`src/rtl/regfile_write_sched.sv`:
```
// Write-port scheduler for the 2R/1W register file: zero-fills every entry after reset or
// reinit, then arbitrates two writeback requesters round-robin into one registered write.
module regfile_write_sched #(
  parameter int unsigned DATA_WIDTH = 32,
  parameter int unsigned ADDR_WIDTH = 5
) (
  input  logic                  iClk,
  input  logic                  iRst_n,
  input  logic                  iReinit,
  input  logic                  iValid0,
  input  logic [ADDR_WIDTH-1:0] iAddr0,
  input  logic [DATA_WIDTH-1:0] iData0,
  output logic                  oReady0,
  input  logic                  iValid1,
  input  logic [ADDR_WIDTH-1:0] iAddr1,
  input  logic [DATA_WIDTH-1:0] iData1,
  output logic                  oReady1,
  output logic                  oEnWrite,
  output logic [ADDR_WIDTH-1:0] oAddrWrite,
  output logic [DATA_WIDTH-1:0] oDataWrite,
  output logic                  oInitDone
);

  typedef enum logic [0:0] {StInit, StRun} stateE;

  stateE                 stateQ, stateD;
  logic [ADDR_WIDTH:0]   fillCntQ, fillCntD;
  logic                  ptrQ, ptrD;
  logic                  enQ, enD;
  logic [ADDR_WIDTH-1:0] addrQ, addrD;
  logic [DATA_WIDTH-1:0] dataQ, dataD;
  logic                  run;

  assign run = (stateQ == StRun);

  // Pointer holds the last granted requester; on contention the other one wins.
  assign oReady0 = run & iValid0 & (~iValid1 | ptrQ);
  assign oReady1 = run & iValid1 & (~iValid0 | ~ptrQ);

  always_comb begin
    stateD   = stateQ;
    fillCntD = fillCntQ;
    ptrD     = ptrQ;
    enD      = 1'b0;
    addrD    = addrQ;
    dataD    = dataQ;
    if (iReinit) begin
      // The reinit edge itself issues fill address 0; any concurrent transfer is dropped.
      stateD   = StInit;
      enD      = 1'b1;
      addrD    = '0;
      dataD    = '0;
      fillCntD = {{ADDR_WIDTH{1'b0}}, 1'b1};
    end else begin
      unique case (stateQ)
        StInit: begin
          // The extra counter bit sets exactly when every address has been issued.
          if (fillCntQ[ADDR_WIDTH]) begin
            stateD = StRun;
          end else begin
            enD      = 1'b1;
            addrD    = fillCntQ[ADDR_WIDTH-1:0];
            dataD    = '0;
            fillCntD = fillCntQ + 1'b1;
          end
        end
        StRun: begin
          if (oReady0) begin
            ptrD = 1'b0;
            if (iAddr0 != '0) begin
              enD   = 1'b1;
              addrD = iAddr0;
              dataD = iData0;
            end
          end else if (oReady1) begin
            ptrD = 1'b1;
            if (iAddr1 != '0) begin
              enD   = 1'b1;
              addrD = iAddr1;
              dataD = iData1;
            end
          end
        end
        default: stateD = StInit;
      endcase
    end
  end

  always_ff @(posedge iClk or negedge iRst_n) begin
    if (!iRst_n) begin
      stateQ   <= StInit;
      fillCntQ <= '0;
      ptrQ     <= 1'b1;
      enQ      <= 1'b0;
      addrQ    <= '0;
      dataQ    <= '0;
    end else begin
      stateQ   <= stateD;
      fillCntQ <= fillCntD;
      ptrQ     <= ptrD;
      enQ      <= enD;
      addrQ    <= addrD;
      dataQ    <= dataD;
    end
  end

  assign oEnWrite   = enQ;
  assign oAddrWrite = addrQ;
  assign oDataWrite = dataQ;
  assign oInitDone  = run;

endmodule

```
`config.mk`:
```
export PLATFORM = ihp-sg13g2
export DESIGN_NAME = regfile_write_sched
export DESIGN_NICKNAME = d
export VERILOG_FILES = /design/src/rtl/regfile_write_sched.sv
export SDC_FILE = /design/constraint.sdc
export NUM_CORES = 1
export LEC_CHECK = 0
export BUFFER_PORTS_ARGS = -buffer_cell sg13g2_buf_2
export CAP_MARGIN = 5
export CELL_PAD_IN_SITES_DETAIL_PLACEMENT = 1
export CELL_PAD_IN_SITES_GLOBAL_PLACEMENT = 1
export CORE_ASPECT_RATIO = 0.7
export CORE_MARGIN = 20
export CORE_UTILIZATION = 38
export DETAILED_ROUTE_END_ITERATION = 12
export GPL_TIMING_DRIVEN = 0
export HOLD_SLACK_MARGIN = 0.05
export PLACE_DENSITY_LB_ADDON = 0.1
export SYNTH_ARGS = -nofsm -noshare
export SYNTH_HDL_FRONTEND = slang
export SYNTH_SLANG_ARGS = --single-unit
```
`constraint.sdc`:
```
create_clock -name iClk -period 1.5 [get_ports iClk]
set_input_delay 0.075 -clock iClk [delete_from_list [all_inputs] [get_ports iClk]]
set_output_delay 0.075 -clock iClk [all_outputs]
set_load 0.005 [all_outputs]
```
==> metrics.txt, run 1 <==
total vias in the final route ~2600; Critical Path Fanout Max 8; data required time of the critical path around 1.6 ns; CTS tree built; Net Count, Synth between 300 and 400; first-pass GRT wire length roughly 21000 um; Crit path arrival time 1.54 ns; placement-stage worst setup slack -0.337 ns; capturing element type of the critical path register; cell count after placement between 400 and 500; floorplan die height approximately 130 um; flops & latches, synth between 40 and 50; I/O Buffers roughly 120; actual transition at the worst max-transition pin 0.253 ns; total clock sinks between 40 and 50; max-slew violation count 0; portion of the post-synthesis area used by sequential elements 0.489; synthesized cell area 4610 sq um; Final Routed Wirelength 14400 um; proportion of layout cells with a drive suffix above 1 0.336; Site Rows 23; dominant register cell in the synthesized netlist sg13g2_dfrbpq_1; fin cells roughly 430; largest vdd supply drop approximately 4.3 mV; mean instance size in the synthesized netlist about 17 sq um; worst rel slew slack 0.899; series of cell instances along the critical path buf_2, and2_1, buf_1, buf_2, buf_1, buf_2, nand3_1, a21oi_1, mux2_1; CTS Root Buffer Type sg13g2_buf_4; number of vias per cell about 6.0; status completed; final worst-path setup slack approximately 0.08 ns; FMAX approximately 700 MHz; delay contributed by the slowest stage of the critical path between 0.15 and 0.2 ns; Tapcells 0; PwrDens ~390 nW/um^2; die footprint approximately 23000 sq um; number of global-route vias before repair 2917; floorplan core area 11400 sq um; synth-to-layout area growth 33.6%; maximum number of pins on one net before global-route repair 9; path type of the worst setup path register to register; gr ovfl total 0; number of diodes 0; total routing usage reported by global routing 0.0858; CTS Buf Count 9; Hold Path Class input pin to register; number of max-fanout violations in the final report 0; post-DP HPWL roughly 12000 um; Maximum Capacitance Violations 0; DR DRC count 0; CP max-delay cell sg13g2_dfrbpq_1; setup clock skew after layout around 0.0090 ns; startpoint type of the worst setup path register; clock-pin slew reported for the worst setup and hold paths after clock tree synthesis about 0.05 ns; Cells after Synth roughly 270; number of H-tree levels 3; Setup violations, final 0; Netlist cell types 25; Final Hold Vio Count 0; share of the clock period used by the worst path after layout 0.947; First DRT Iteration DRCs 128; clock latency at the later pin of the worst-skew pair between 0.2 and 0.25 ns; number of nets with antenna violations after detailed routing 0; number of placed I/O pins between 100 and 150; Final #Nets a little over 500; die extent in x approximately 170 um; initial core utilization 0.405; antenna violations before repair 0; Initial DRT Pass Iterations 4; Avg WL per Cell about 33 um; Final Wtd Congestion about 0.54; Leak roughly 320 nW; post-route minimum period roughly 1.4 ns; maximum number of buffers from clock root to sink 2; cell occurring most often along the worst timing path sg13g2_buf_2; count of synthesis-stage warnings from yosys 1
[report_power, final]
group,switching (W),internal (W)
registers,0.0000118,0.00167
clock network,0.000297,0.000225
logic,0.000105,0.0000935
total,0.000414,0.00199
[synth_stat cells (2+ instances only)]
cell type	count	area [sq um]
sg13g2_a21oi_1	39	354
sg13g2_a221oi_1	4	58.1
sg13g2_and2_1	3	27.2
sg13g2_buf_1	19	138
sg13g2_buf_2	4	36.3
sg13g2_buf_8	2	47.2
sg13g2_dfrbpq_1	46	2250
sg13g2_inv_1	7	38.1
sg13g2_mux2_1	37	671
sg13g2_nand2_1	4	29.0
sg13g2_nand2b_1	5	45.4
sg13g2_nand3_1	33	299
sg13g2_nor2_1	7	50.8
sg13g2_nor3_1	3	27.2
sg13g2_nor4_1	3	32.7
sg13g2_o21ai_1	40	363
sg13g2_xor2_1	3	43.5
[layout make-up]
type,count,area [sq um]
Inverter,7,38.1
Multi-Input combinational cell,189,2100
Sequential cell,46,2260
Timing Repair Buffer,156,1400
Buffer,25,227
Fill cell,795,5230
Clock inverter,2,10.9
Clock buffer,9,131
[stage by stage]
step / hold slack [ns] / total power [W] / setup TNS [ns] / util / instance area, sq um
4_1_cts: 0.0572 / 0.00241 / 0 / 0.537 / 6120
3_3_place_gp: 0.277 / 0.00188 / 0 / 0.499 / 5690
2_1_floorplan: 0.172 / 0.00177 / 0 / - / 4610
3_5_place_dp: 0.276 / 0.00190 / -5.27 / 0.520 / 5920
5_1_grt: 0.0656 / 0.00247 / -0.0111 / 0.541 / 6160
6_report: 0.0619 / 0.00240 / 0 / 0.541 / 6160
[cell families after synthesis]
family / count (synthesis) / share of synthesized area
buf+inv: 32 / 0.0563
simple gates: 65 / 0.128
flops: 46 / 0.489
mux: 37 / 0.146
compound gates: 83 / 0.168
xor+xnor: 4 / 0.0126
[state kept, by name (all words and copies together) (netlist names)]
register and cells:
fillCntQ 6, oAddrWrite 5, oDataWrite 32, oEnWrite 1, oInitDone 1, ptrQ 1
[placed cells by master (no fill, tap or decap)]
cell type	netlist	layout
sg13g2_buf_2	4	127
sg13g2_buf_1	19	47
sg13g2_dfrbpq_1	46	45
sg13g2_o21ai_1	40	40
sg13g2_a21oi_1	39	39
sg13g2_mux2_1	37	37
sg13g2_nand3_1	33	33
sg13g2_buf_4	0	12
sg13g2_inv_1	7	9
sg13g2_nor2_1	7	6
sg13g2_nand2b_1	5	5
sg13g2_a221oi_1	4	4
sg13g2_nand2_1	4	4
sg13g2_and2_1	3	3
sg13g2_nor4_1	3	3
sg13g2_nor3_1	3	3
sg13g2_buf_8	2	3
sg13g2_xor2_1	3	3
sg13g2_nor2_2	1	2
sg13g2_nand2_2	1	1
sg13g2_and3_1	1	1
sg13g2_or2_1	1	1
sg13g2_and4_1	1	1
sg13g2_nor2b_1	1	1
sg13g2_xnor2_1	1	1
sg13g2_or3_1	1	1
sg13g2_dlygate4sd3_1	0	1
sg13g2_dfrbpq_2	0	1
[metal layers]
layer / wire (um) / up-vias / global-route usage
Metal4: 156 / 0 / 0
Metal5: 0 / - / 0
Metal3: 7170 / 33 / 0.151
Metal1: - / 1331 / -
Metal2: 7070 / 1252 / 0.197
[worst paths after layout]
| check | start | endpoint | slack, ns | cells past startpoint |
|---|---|---|---|---|
| setup / recovery | oInitDone | oDataWrite[12] | 0.08 | 9 |
| hold / removal | iReinit | fillCntQ[4] | 0.06 | 3 |
| setup reg to reg | oInitDone | oDataWrite[12] | 0.08 | 9 |
| hold reg to reg | fillCntQ[5] | fillCntQ[5] | 0.30 | 2 |
| max in group asynchronous | iRst_n | oAddrWrite[2] | 0.81 | 4 |
| min in group asynchronous | iRst_n | oEnWrite | 0.19 | 2 |
[worst max-delay path: cells and delay by family, from the launching register on]
kind                   cells  cell delay [ns]
flip-flops                 1             0.19
AND/OR/NAND/NOR            2             0.21
AO/OA/AOI/OAI              1             0.10
multiplexers               1             0.13
buffers and inverters      5             0.68
[repair_timing]
item | 4_1_cts | 5_1_grt
hold buffers | 1 | 0
endpoints found under the setup margin | 24 | 31
setup buffers | 2 | 2
hold endpoints to repair | 1 | 0
gates resized for setup | 8 | 7
pin swaps | 2 | 2
(Power assumes the default switching activity.)
==> run 2: changes to the inputs <==
--- a/config.mk
+++ b/config.mk
@@ -5,13 +5,14 @@
 export SDC_FILE = /design/constraint.sdc
 export NUM_CORES = 1
 export LEC_CHECK = 0
+export ABC_AREA = 1
 export BUFFER_PORTS_ARGS = -buffer_cell sg13g2_buf_2
 export CAP_MARGIN = 5
 export CELL_PAD_IN_SITES_DETAIL_PLACEMENT = 1
 export CELL_PAD_IN_SITES_GLOBAL_PLACEMENT = 1
 export CORE_ASPECT_RATIO = 0.7
 export CORE_MARGIN = 20
-export CORE_UTILIZATION = 38
+export CORE_UTILIZATION = 37
 export DETAILED_ROUTE_END_ITERATION = 12
 export GPL_TIMING_DRIVEN = 0
 export HOLD_SLACK_MARGIN = 0.05
==> run 2 against run 1 <==
Compared with the run above: sequential share of layout area shrank 1.0 points; critical path depth rose by 2; clock power shrank 1%; wire length rose by 2.5%; core utilization shrank 2.4 points; combinational power down 27%; largest power group unchanged.
==> metrics.txt, run 2 <==
cell family with most CP delay buffers and inverters; proportion of power drawn by the clock network 0.221; Tapcells 0; die extent in x roughly 180 um; maximum number of pins on one net before global-route repair 9; Cells after Synth approximately 350; Setup violations, final 0; count of synthesis-stage warnings from yosys 1; delay contributed by the slowest stage of the critical path 0.21 ns; WP buf/inv 7; gr ovfl total 0; worst rel slew slack 0.897; share of the clock period used by the worst path after layout 0.933; number of H-tree levels 3; I/O Buffers approximately 120; actual transition at the worst max-transition pin roughly 0.26 ns; Maximum Capacitance Violations 0; capturing element type of the critical path register; proportion of layout cells with a drive suffix above 1 0.318; max-slew violation count 0; total clock sinks 46; fin util 0.516; status completed; Site Rows 24; clock latency at the later pin of the worst-skew pair 0.23 ns; setup repair after global routing missed its margin false; worst flop-to-flop path endpoint oAddrWrite[0]; data required time of the critical path roughly 1.6 ns; Final Hold Vio Count 0; DR DRC count 0; clock-pin slew reported for the worst setup and hold paths after clock tree synthesis 0.05 ns; setup clock skew after layout 0.00544 ns; Synth area leader sg13g2_dfrbpq_1; Sw Pwr roughly 0.00037 W; dominant register cell in the synthesized netlist sg13g2_dfrbpq_1; synth-to-layout area growth 32.5%; highest-count cells in the layout ignoring fill and taps 133 x sg13g2_buf_2, 89 x sg13g2_nand2_1, 73 x sg13g2_nor2_1; number of global-route vias before repair about 3200; initial core utilization 0.390; post-DP HPWL 12400 um; Crit path arrival time 1.52 ns; Hold Path Class input pin to register; synthesized cell area approximately 4800 sq um; setup slack of the worst register-to-register path roughly 0.10 ns; most frequent standard cell in the layout excluding fill and tap cells sg13g2_buf_2; CTS Buf Count 9; number of vias per cell approximately 5.5; CTS Root Buffer Type sg13g2_buf_4; proportion of netlist area held by the largest area contributor 0.471; accumulated negative setup slack 0 ns; PwrDens 368 nW/um^2; total vias in the final route approximately 2800; CTS tree built; number of diodes 0; Net Count, Synth 430; floorplan core area between 10000 and 15000 sq um; Final #Nets roughly 600; flip-flop count of the largest register, all copies and words added 32; Netlist cell types 20; Final Routed Wirelength roughly 15000 um; mean instance size in the synthesized netlist between 10 and 15 sq um; Leak between 300 and 400 nW; most instantiated library cell after synthesis sg13g2_nand2_1; series of cell instances along the critical path inv_2, buf_1, a21oi_2, inv_2, a21oi_2, buf_8, buf_2, buf_8, buf_2, nand3_1, nand2_1; start of the worst register-to-register path oInitDone; post-route minimum period between 1 and 1.5 ns; First DRT Iteration DRCs ~110; launching element of the worst setup path oInitDone; Final Wtd Congestion about 0.53; startpoint type of the worst setup path register; Internal Pwr Total 0.00197 W; maximum number of buffers from clock root to sink 2; path type of the worst setup path register to register; number of placed I/O pins 120; Initial DRT Pass Iterations 4; die footprint about 24000 sq um; CP max-delay cell sg13g2_dfrbpq_2; number of max-fanout violations in the final report 0; cell depth of the worst flop-to-flop path 11; fraction of power consumed by combinational cells 0.062; floorplan die height about 140 um; fill cell instance count of the final layout ~940; flops & latches, synth 46; Final Total Pwr about 0.0023 W; Critical Path Fanout Max 8; destination of the critical timing path oAddrWrite[0]; worst hold slack approximately 0.10 ns; switching portion of total power 0.157; antenna violations before repair 0; first-pass GRT wire length ~22000 um; Sequential Power Share 0.717; total routing usage reported by global routing 0.0843; Avg WL per Cell about 28 um; largest vdd supply drop 11.0 mV; number of nets with antenna violations after detailed routing 0; FMAX ~700 MHz; portion of the post-synthesis area used by sequential elements 0.471; cell types occupying the most area after synthesis sg13g2_dfrbpq_1 47%, sg13g2_nand2_1 14%, sg13g2_nor2_1 11%; Levels on crit path 11; most numerous cell types in the synthesized netlist 90 x sg13g2_nand2_1, 73 x sg13g2_nor2_1, 46 x sg13g2_dfrbpq_1, 46 x sg13g2_nand3_1, 37 x sg13g2_nor3_1
## run 2: changes by cell type in the layout (fill, tap and decap cells not counted), moves of 4 or more
| cell | delta |
|---|---|
| sg13g2_nor3_1 | +34 |
| sg13g2_buf_1 | -13 |
| sg13g2_mux2_1 | -37 |
| sg13g2_a221oi_1 | -4 |
| sg13g2_o21ai_1 | -32 |
| sg13g2_buf_2 | +6 |
| sg13g2_nand2_1 | +85 |
| sg13g2_a21oi_1 | -33 |
| sg13g2_nand3_1 | +13 |
| sg13g2_nor2_1 | +67 |
| sg13g2_inv_2 | +4 |
## run 2: power by group through the flow
stage,registers [W],clock network [W],logic [W]
floorplan,0.00169,0,0.0000333
global placement,0.00169,0,0.000130
detailed placement,0.00170,0,0.000142
CTS,0.00167,0.000527,0.000145
global route,0.00167,0.000576,0.000158
finish,0.00167,0.000516,0.000145
## run 2: repair_timing
| item | 4_1_cts | 5_1_grt |
|---|---|---|
| hold buffers | 1 | 0 |
| pin swaps | 1 | 0 |
| setup buffers | 2 | 2 |
| endpoints found under the hold margin | 2 | 0 |
| setup endpoints to repair | 36 | 26 |
| resized for setup | 10 | 8 |
| gates cloned | 0 | 0 |
## run 2: metal layers
metal | wire length (um) | part of all wire | GRT usage
Metal4 | 69 | 0.0047 | 0
Metal2 | 7540 | 0.51 | 0.196
Metal3 | 7150 | 0.48 | 0.147
Metal5 | 0 | 0 | 0
## run 2: worst reg2reg max path: stages (launching register included)
cell and delay (ns):
sg13g2_dfrbpq_2 0.21, sg13g2_inv_2 0.04, sg13g2_buf_1 0.16, sg13g2_a21oi_2 0.13
sg13g2_inv_2 0.07, sg13g2_a21oi_2 0.08, sg13g2_buf_8 0.09, sg13g2_buf_2 0.14
sg13g2_buf_8 0.11, sg13g2_buf_2 0.12, sg13g2_nand3_1 0.10, sg13g2_nand2_1 0.05
## run 2: through the flow
step	cells	cell area, sq um	setup slack, ns
finish	519	6340	0.101
floorplan	351	4780	0.534
global placement	470	5860	0.242
detailed placement	503	6100	-0.367
global route	519	6340	0.00833
CTS	517	6300	0.00103
## run 2: kinds of logic after synthesis
kind of cell / share of synthesized area
and+or+nand+nor: 0.415
DFF: 0.471
buffers and inverters: 0.0762
AOI/OAI and AO/OA: 0.0375
## run 2: layout make-up
class	count	area (sq um)	share of cell area
clock buffers	9	131	0.0206
multi-input cells	269	2170	0.342
repair buffers	157	1410	0.222
clock inverters	2	10.9	0.00172
flip-flops and latches	46	2260	0.356
plain buffers	22	278	0.0438
inverters	14	88.9	0.0140
## run 2: how the worst min path moves through the flow
| stage | endpoint | startpoint | depth (start not counted) |
|---|---|---|---|
| floorplan | fillCntQ[1] | iReinit | 1 |
| global route | oDataWrite[25] | iData1[25] | 5 |
| global placement | fillCntQ[1] | iReinit | 2 |
| finish | oDataWrite[22] | iData1[22] | 5 |
| detailed placement | fillCntQ[2] | iReinit | 2 |
| CTS | ptrQ | iValid1 | 4 |
==> run 3: changes to the inputs <==
--- a/config.mk
+++ b/config.mk
@@ -13,6 +13,7 @@
 export CORE_ASPECT_RATIO = 0.7
 export CORE_MARGIN = 20
 export CORE_UTILIZATION = 37
+export CTS_CLUSTER_SIZE = 5
 export DETAILED_ROUTE_END_ITERATION = 12
 export GPL_TIMING_DRIVEN = 0
 export HOLD_SLACK_MARGIN = 0.05
==> constraint.sdc (replaced) <==
create_clock -name iClk -period 1.5 [get_ports iClk]
set_input_delay 0.15 -clock iClk [delete_from_list [all_inputs] [get_ports iClk]]
set_output_delay 0.15 -clock iClk [all_outputs]
set_load 0.005 [all_outputs]
==> run 3 against run 2 <==
Compared with the run above: power shrank 0.12%; worst hold slack better by 0.0082 ns; setup slack better by 0.00081 ns; critical path type unchanged.
==> metrics.txt, run 3 (synthesis gave the netlist of run 2 again) <==
status completed; fraction of power consumed by combinational cells 0.061; fin util 0.515; cell count after placement 503; synth-to-layout area growth 32.2%; path type of the worst setup path register to register; Site Rows 24; Initial DRT Pass Iterations 4; gr ovfl total 0; cell depth of the worst flop-to-flop path 11; Leak around 350 nW; Internal Pwr Total between 0.0015 and 0.002 W; Final Routed Wirelength 14800 um; floorplan core area approximately 12000 sq um; FMAX 715 MHz; die footprint ~24000 sq um; Final Hold Vio Count 0; Seq. cell area 2260 sq um; most frequent standard cell in the layout excluding fill and tap cells sg13g2_buf_2; area used by multi-input combinational logic between 2000 and 2500 sq um; flip-flop count of the largest register, all copies and words added 32; number of nets with antenna violations after detailed routing 0; Setup violations, final 0; DR DRC count 0; maximum number of pins on one net before global-route repair 9; total vias in the final route 2847; Sw Pwr between 0.0003 and 0.0004 W; final worst-path setup slack approximately 0.10 ns; setup repair after global routing missed its margin false; number of H-tree levels 3; Sequential Power Share 0.718; number of vias per cell around 5.5; fill cell instance count of the final layout roughly 950; number of max-fanout violations in the final report 0; startpoint of the most critical hold path iReinit; proportion of layout cells with a drive suffix above 1 0.320; CP max-delay cell sg13g2_dfrbpq_2; clock latency at the later pin of the worst-skew pair 0.23 ns; accumulated negative setup slack 0 ns; post-DP HPWL between 10000 and 15000 um; Metal3 global-route usage 0.147; cell family with most CP delay buffers and inverters; floorplan die height 135 um; Critical Path Fanout Max 8; Final #Nets between 500 and 600; grt Metal4 use 0; Maximum Capacitance Violations 0; Hold Path Depth 2; max-slew violation count 0; setup clock skew after layout around 0.0053 ns; total routing usage reported by global routing 0.0844; WP buf/inv 7; highest-count cells in the layout ignoring fill and taps 134 x sg13g2_buf_2, 89 x sg13g2_nand2_1, 73 x sg13g2_nor2_1; Tapcells 0; delay contributed by the slowest stage of the critical path ~0.21 ns; length of routed wiring on Metal2 approximately 7500 um; CTS Root Buffer Type sg13g2_buf_4; worst rel slew slack 0.897; number of placed I/O pins between 100 and 150; post-route minimum period ~1.4 ns; number of diodes 0; largest vdd supply drop between 10 and 15 mV; first-pass GRT wire length between 20000 and 25000 um; data required time of the critical path ~1.6 ns; maximum number of buffers from clock root to sink 2; PwrDens between 300 and 400 nW/um^2; Avg WL per Cell approximately 28 um; placement-stage worst setup slack -0.367 ns; switching portion of total power 0.157; Crit path arrival time roughly 1.5 ns; total clock sinks 46; actual transition at the worst max-transition pin between 0.2 and 0.3 ns; initial core utilization 0.390; CTS Hold Buffers Added 0; Metal4 WL post-DR 69 um; Hold Path Class input pin to register; start of the worst register-to-register path oInitDone; hold-critical path endpoint fillCntQ[2]; CTS tree built; startpoint type of the worst setup path register; share of the clock period used by the worst path after layout 0.932; die extent in x 176 um; I/O Buffers around 120; clock-pin slew reported for the worst setup and hold paths after clock tree synthesis 0.05 ns; CTS Buf Count 9; Final Wtd Congestion 0.533; First DRT Iteration DRCs a little under 100; proportion of power drawn by the clock network 0.221; worst flop-to-flop path endpoint oAddrWrite[0]; series of cell instances along the critical path inv_2, buf_1, a21oi_2, inv_2, a21oi_2, buf_8, buf_2, buf_8, buf_2, nand3_1, nand2_1; global routing Metal2 resource utilization 0.196; fin cells 518; number of global-route vias before repair 3176; most utilized layer in the global route result Metal2; setup slack of the worst register-to-register path 0.10 ns; antenna violations before repair 0; Metal3 wire len about 7200 um; capturing element type of the critical path register
==> run 3: how the worst max path moves through the flow <==
| stage | start | to | slack [ns] | cells after the start |
|---|---|---|---|---|
| 5_1_grt | oInitDone | oDataWrite[14] | 0.008 | 11 |
| 2_1_floorplan | oInitDone | oDataWrite[0] | 0.53 | 10 |
| 4_1_cts | oInitDone | oAddrWrite[3] | 0.001 | 11 |
| 6_report | oInitDone | oAddrWrite[0] | 0.10 | 11 |
| 3_3_place_gp | oInitDone | oDataWrite[3] | 0.24 | 7 |
| 3_5_place_dp | oInitDone | oDataWrite[24] | -0.37 | 13 |
==> run 3: per-stage QoR <==
stage	hold slack (ns)	total power, W	area, sq um
after floorplan	0.209	0.00173	4780
after global placement	0.282	0.00182	5860
after detailed placement	0.287	0.00184	6100
after CTS	0.102	0.00234	6290
after global routing	0.0966	0.00240	6330
final	0.113	0.00233	6330
==> run 3: final cells by class <==
type                       count  area share
inverter                      14      0.0141
timing repair buffer         156       0.220
clock inverter                 2     0.00172
buffer                        22      0.0439
multi-input combinational    269       0.343
sequential                    46       0.357
clock buffer                   9      0.0207
==> run 3: power by group through the flow <==
stage | Combinational (W) | Clock, W | Sequential (W)
3_3_place_gp | 0.000130 | 0 | 0.00169
4_1_cts | 0.000143 | 0.000527 | 0.00167
2_1_floorplan | 0.0000333 | 0 | 0.00169
6_report | 0.000143 | 0.000514 | 0.00167
3_5_place_dp | 0.000142 | 0 | 0.00170
5_1_grt | 0.000157 | 0.000576 | 0.00167
==> run 3: what timing repair did <==
item | CTS | global route
resized for setup | 10 | 9
pin swaps | 1 | 0
setup buffers | 2 | 2
endpoints found under the setup margin | 36 | 27
==> run 3: per-layer routing <==
| layer | share of wire | vias up |
|---|---|---|
| Metal5 | 0 | - |
| Metal4 | 0.0047 | 0 |
| Metal3 | 0.49 | 14 |
| Metal2 | 0.51 | 1327 |
| Metal1 | - | 1506 |
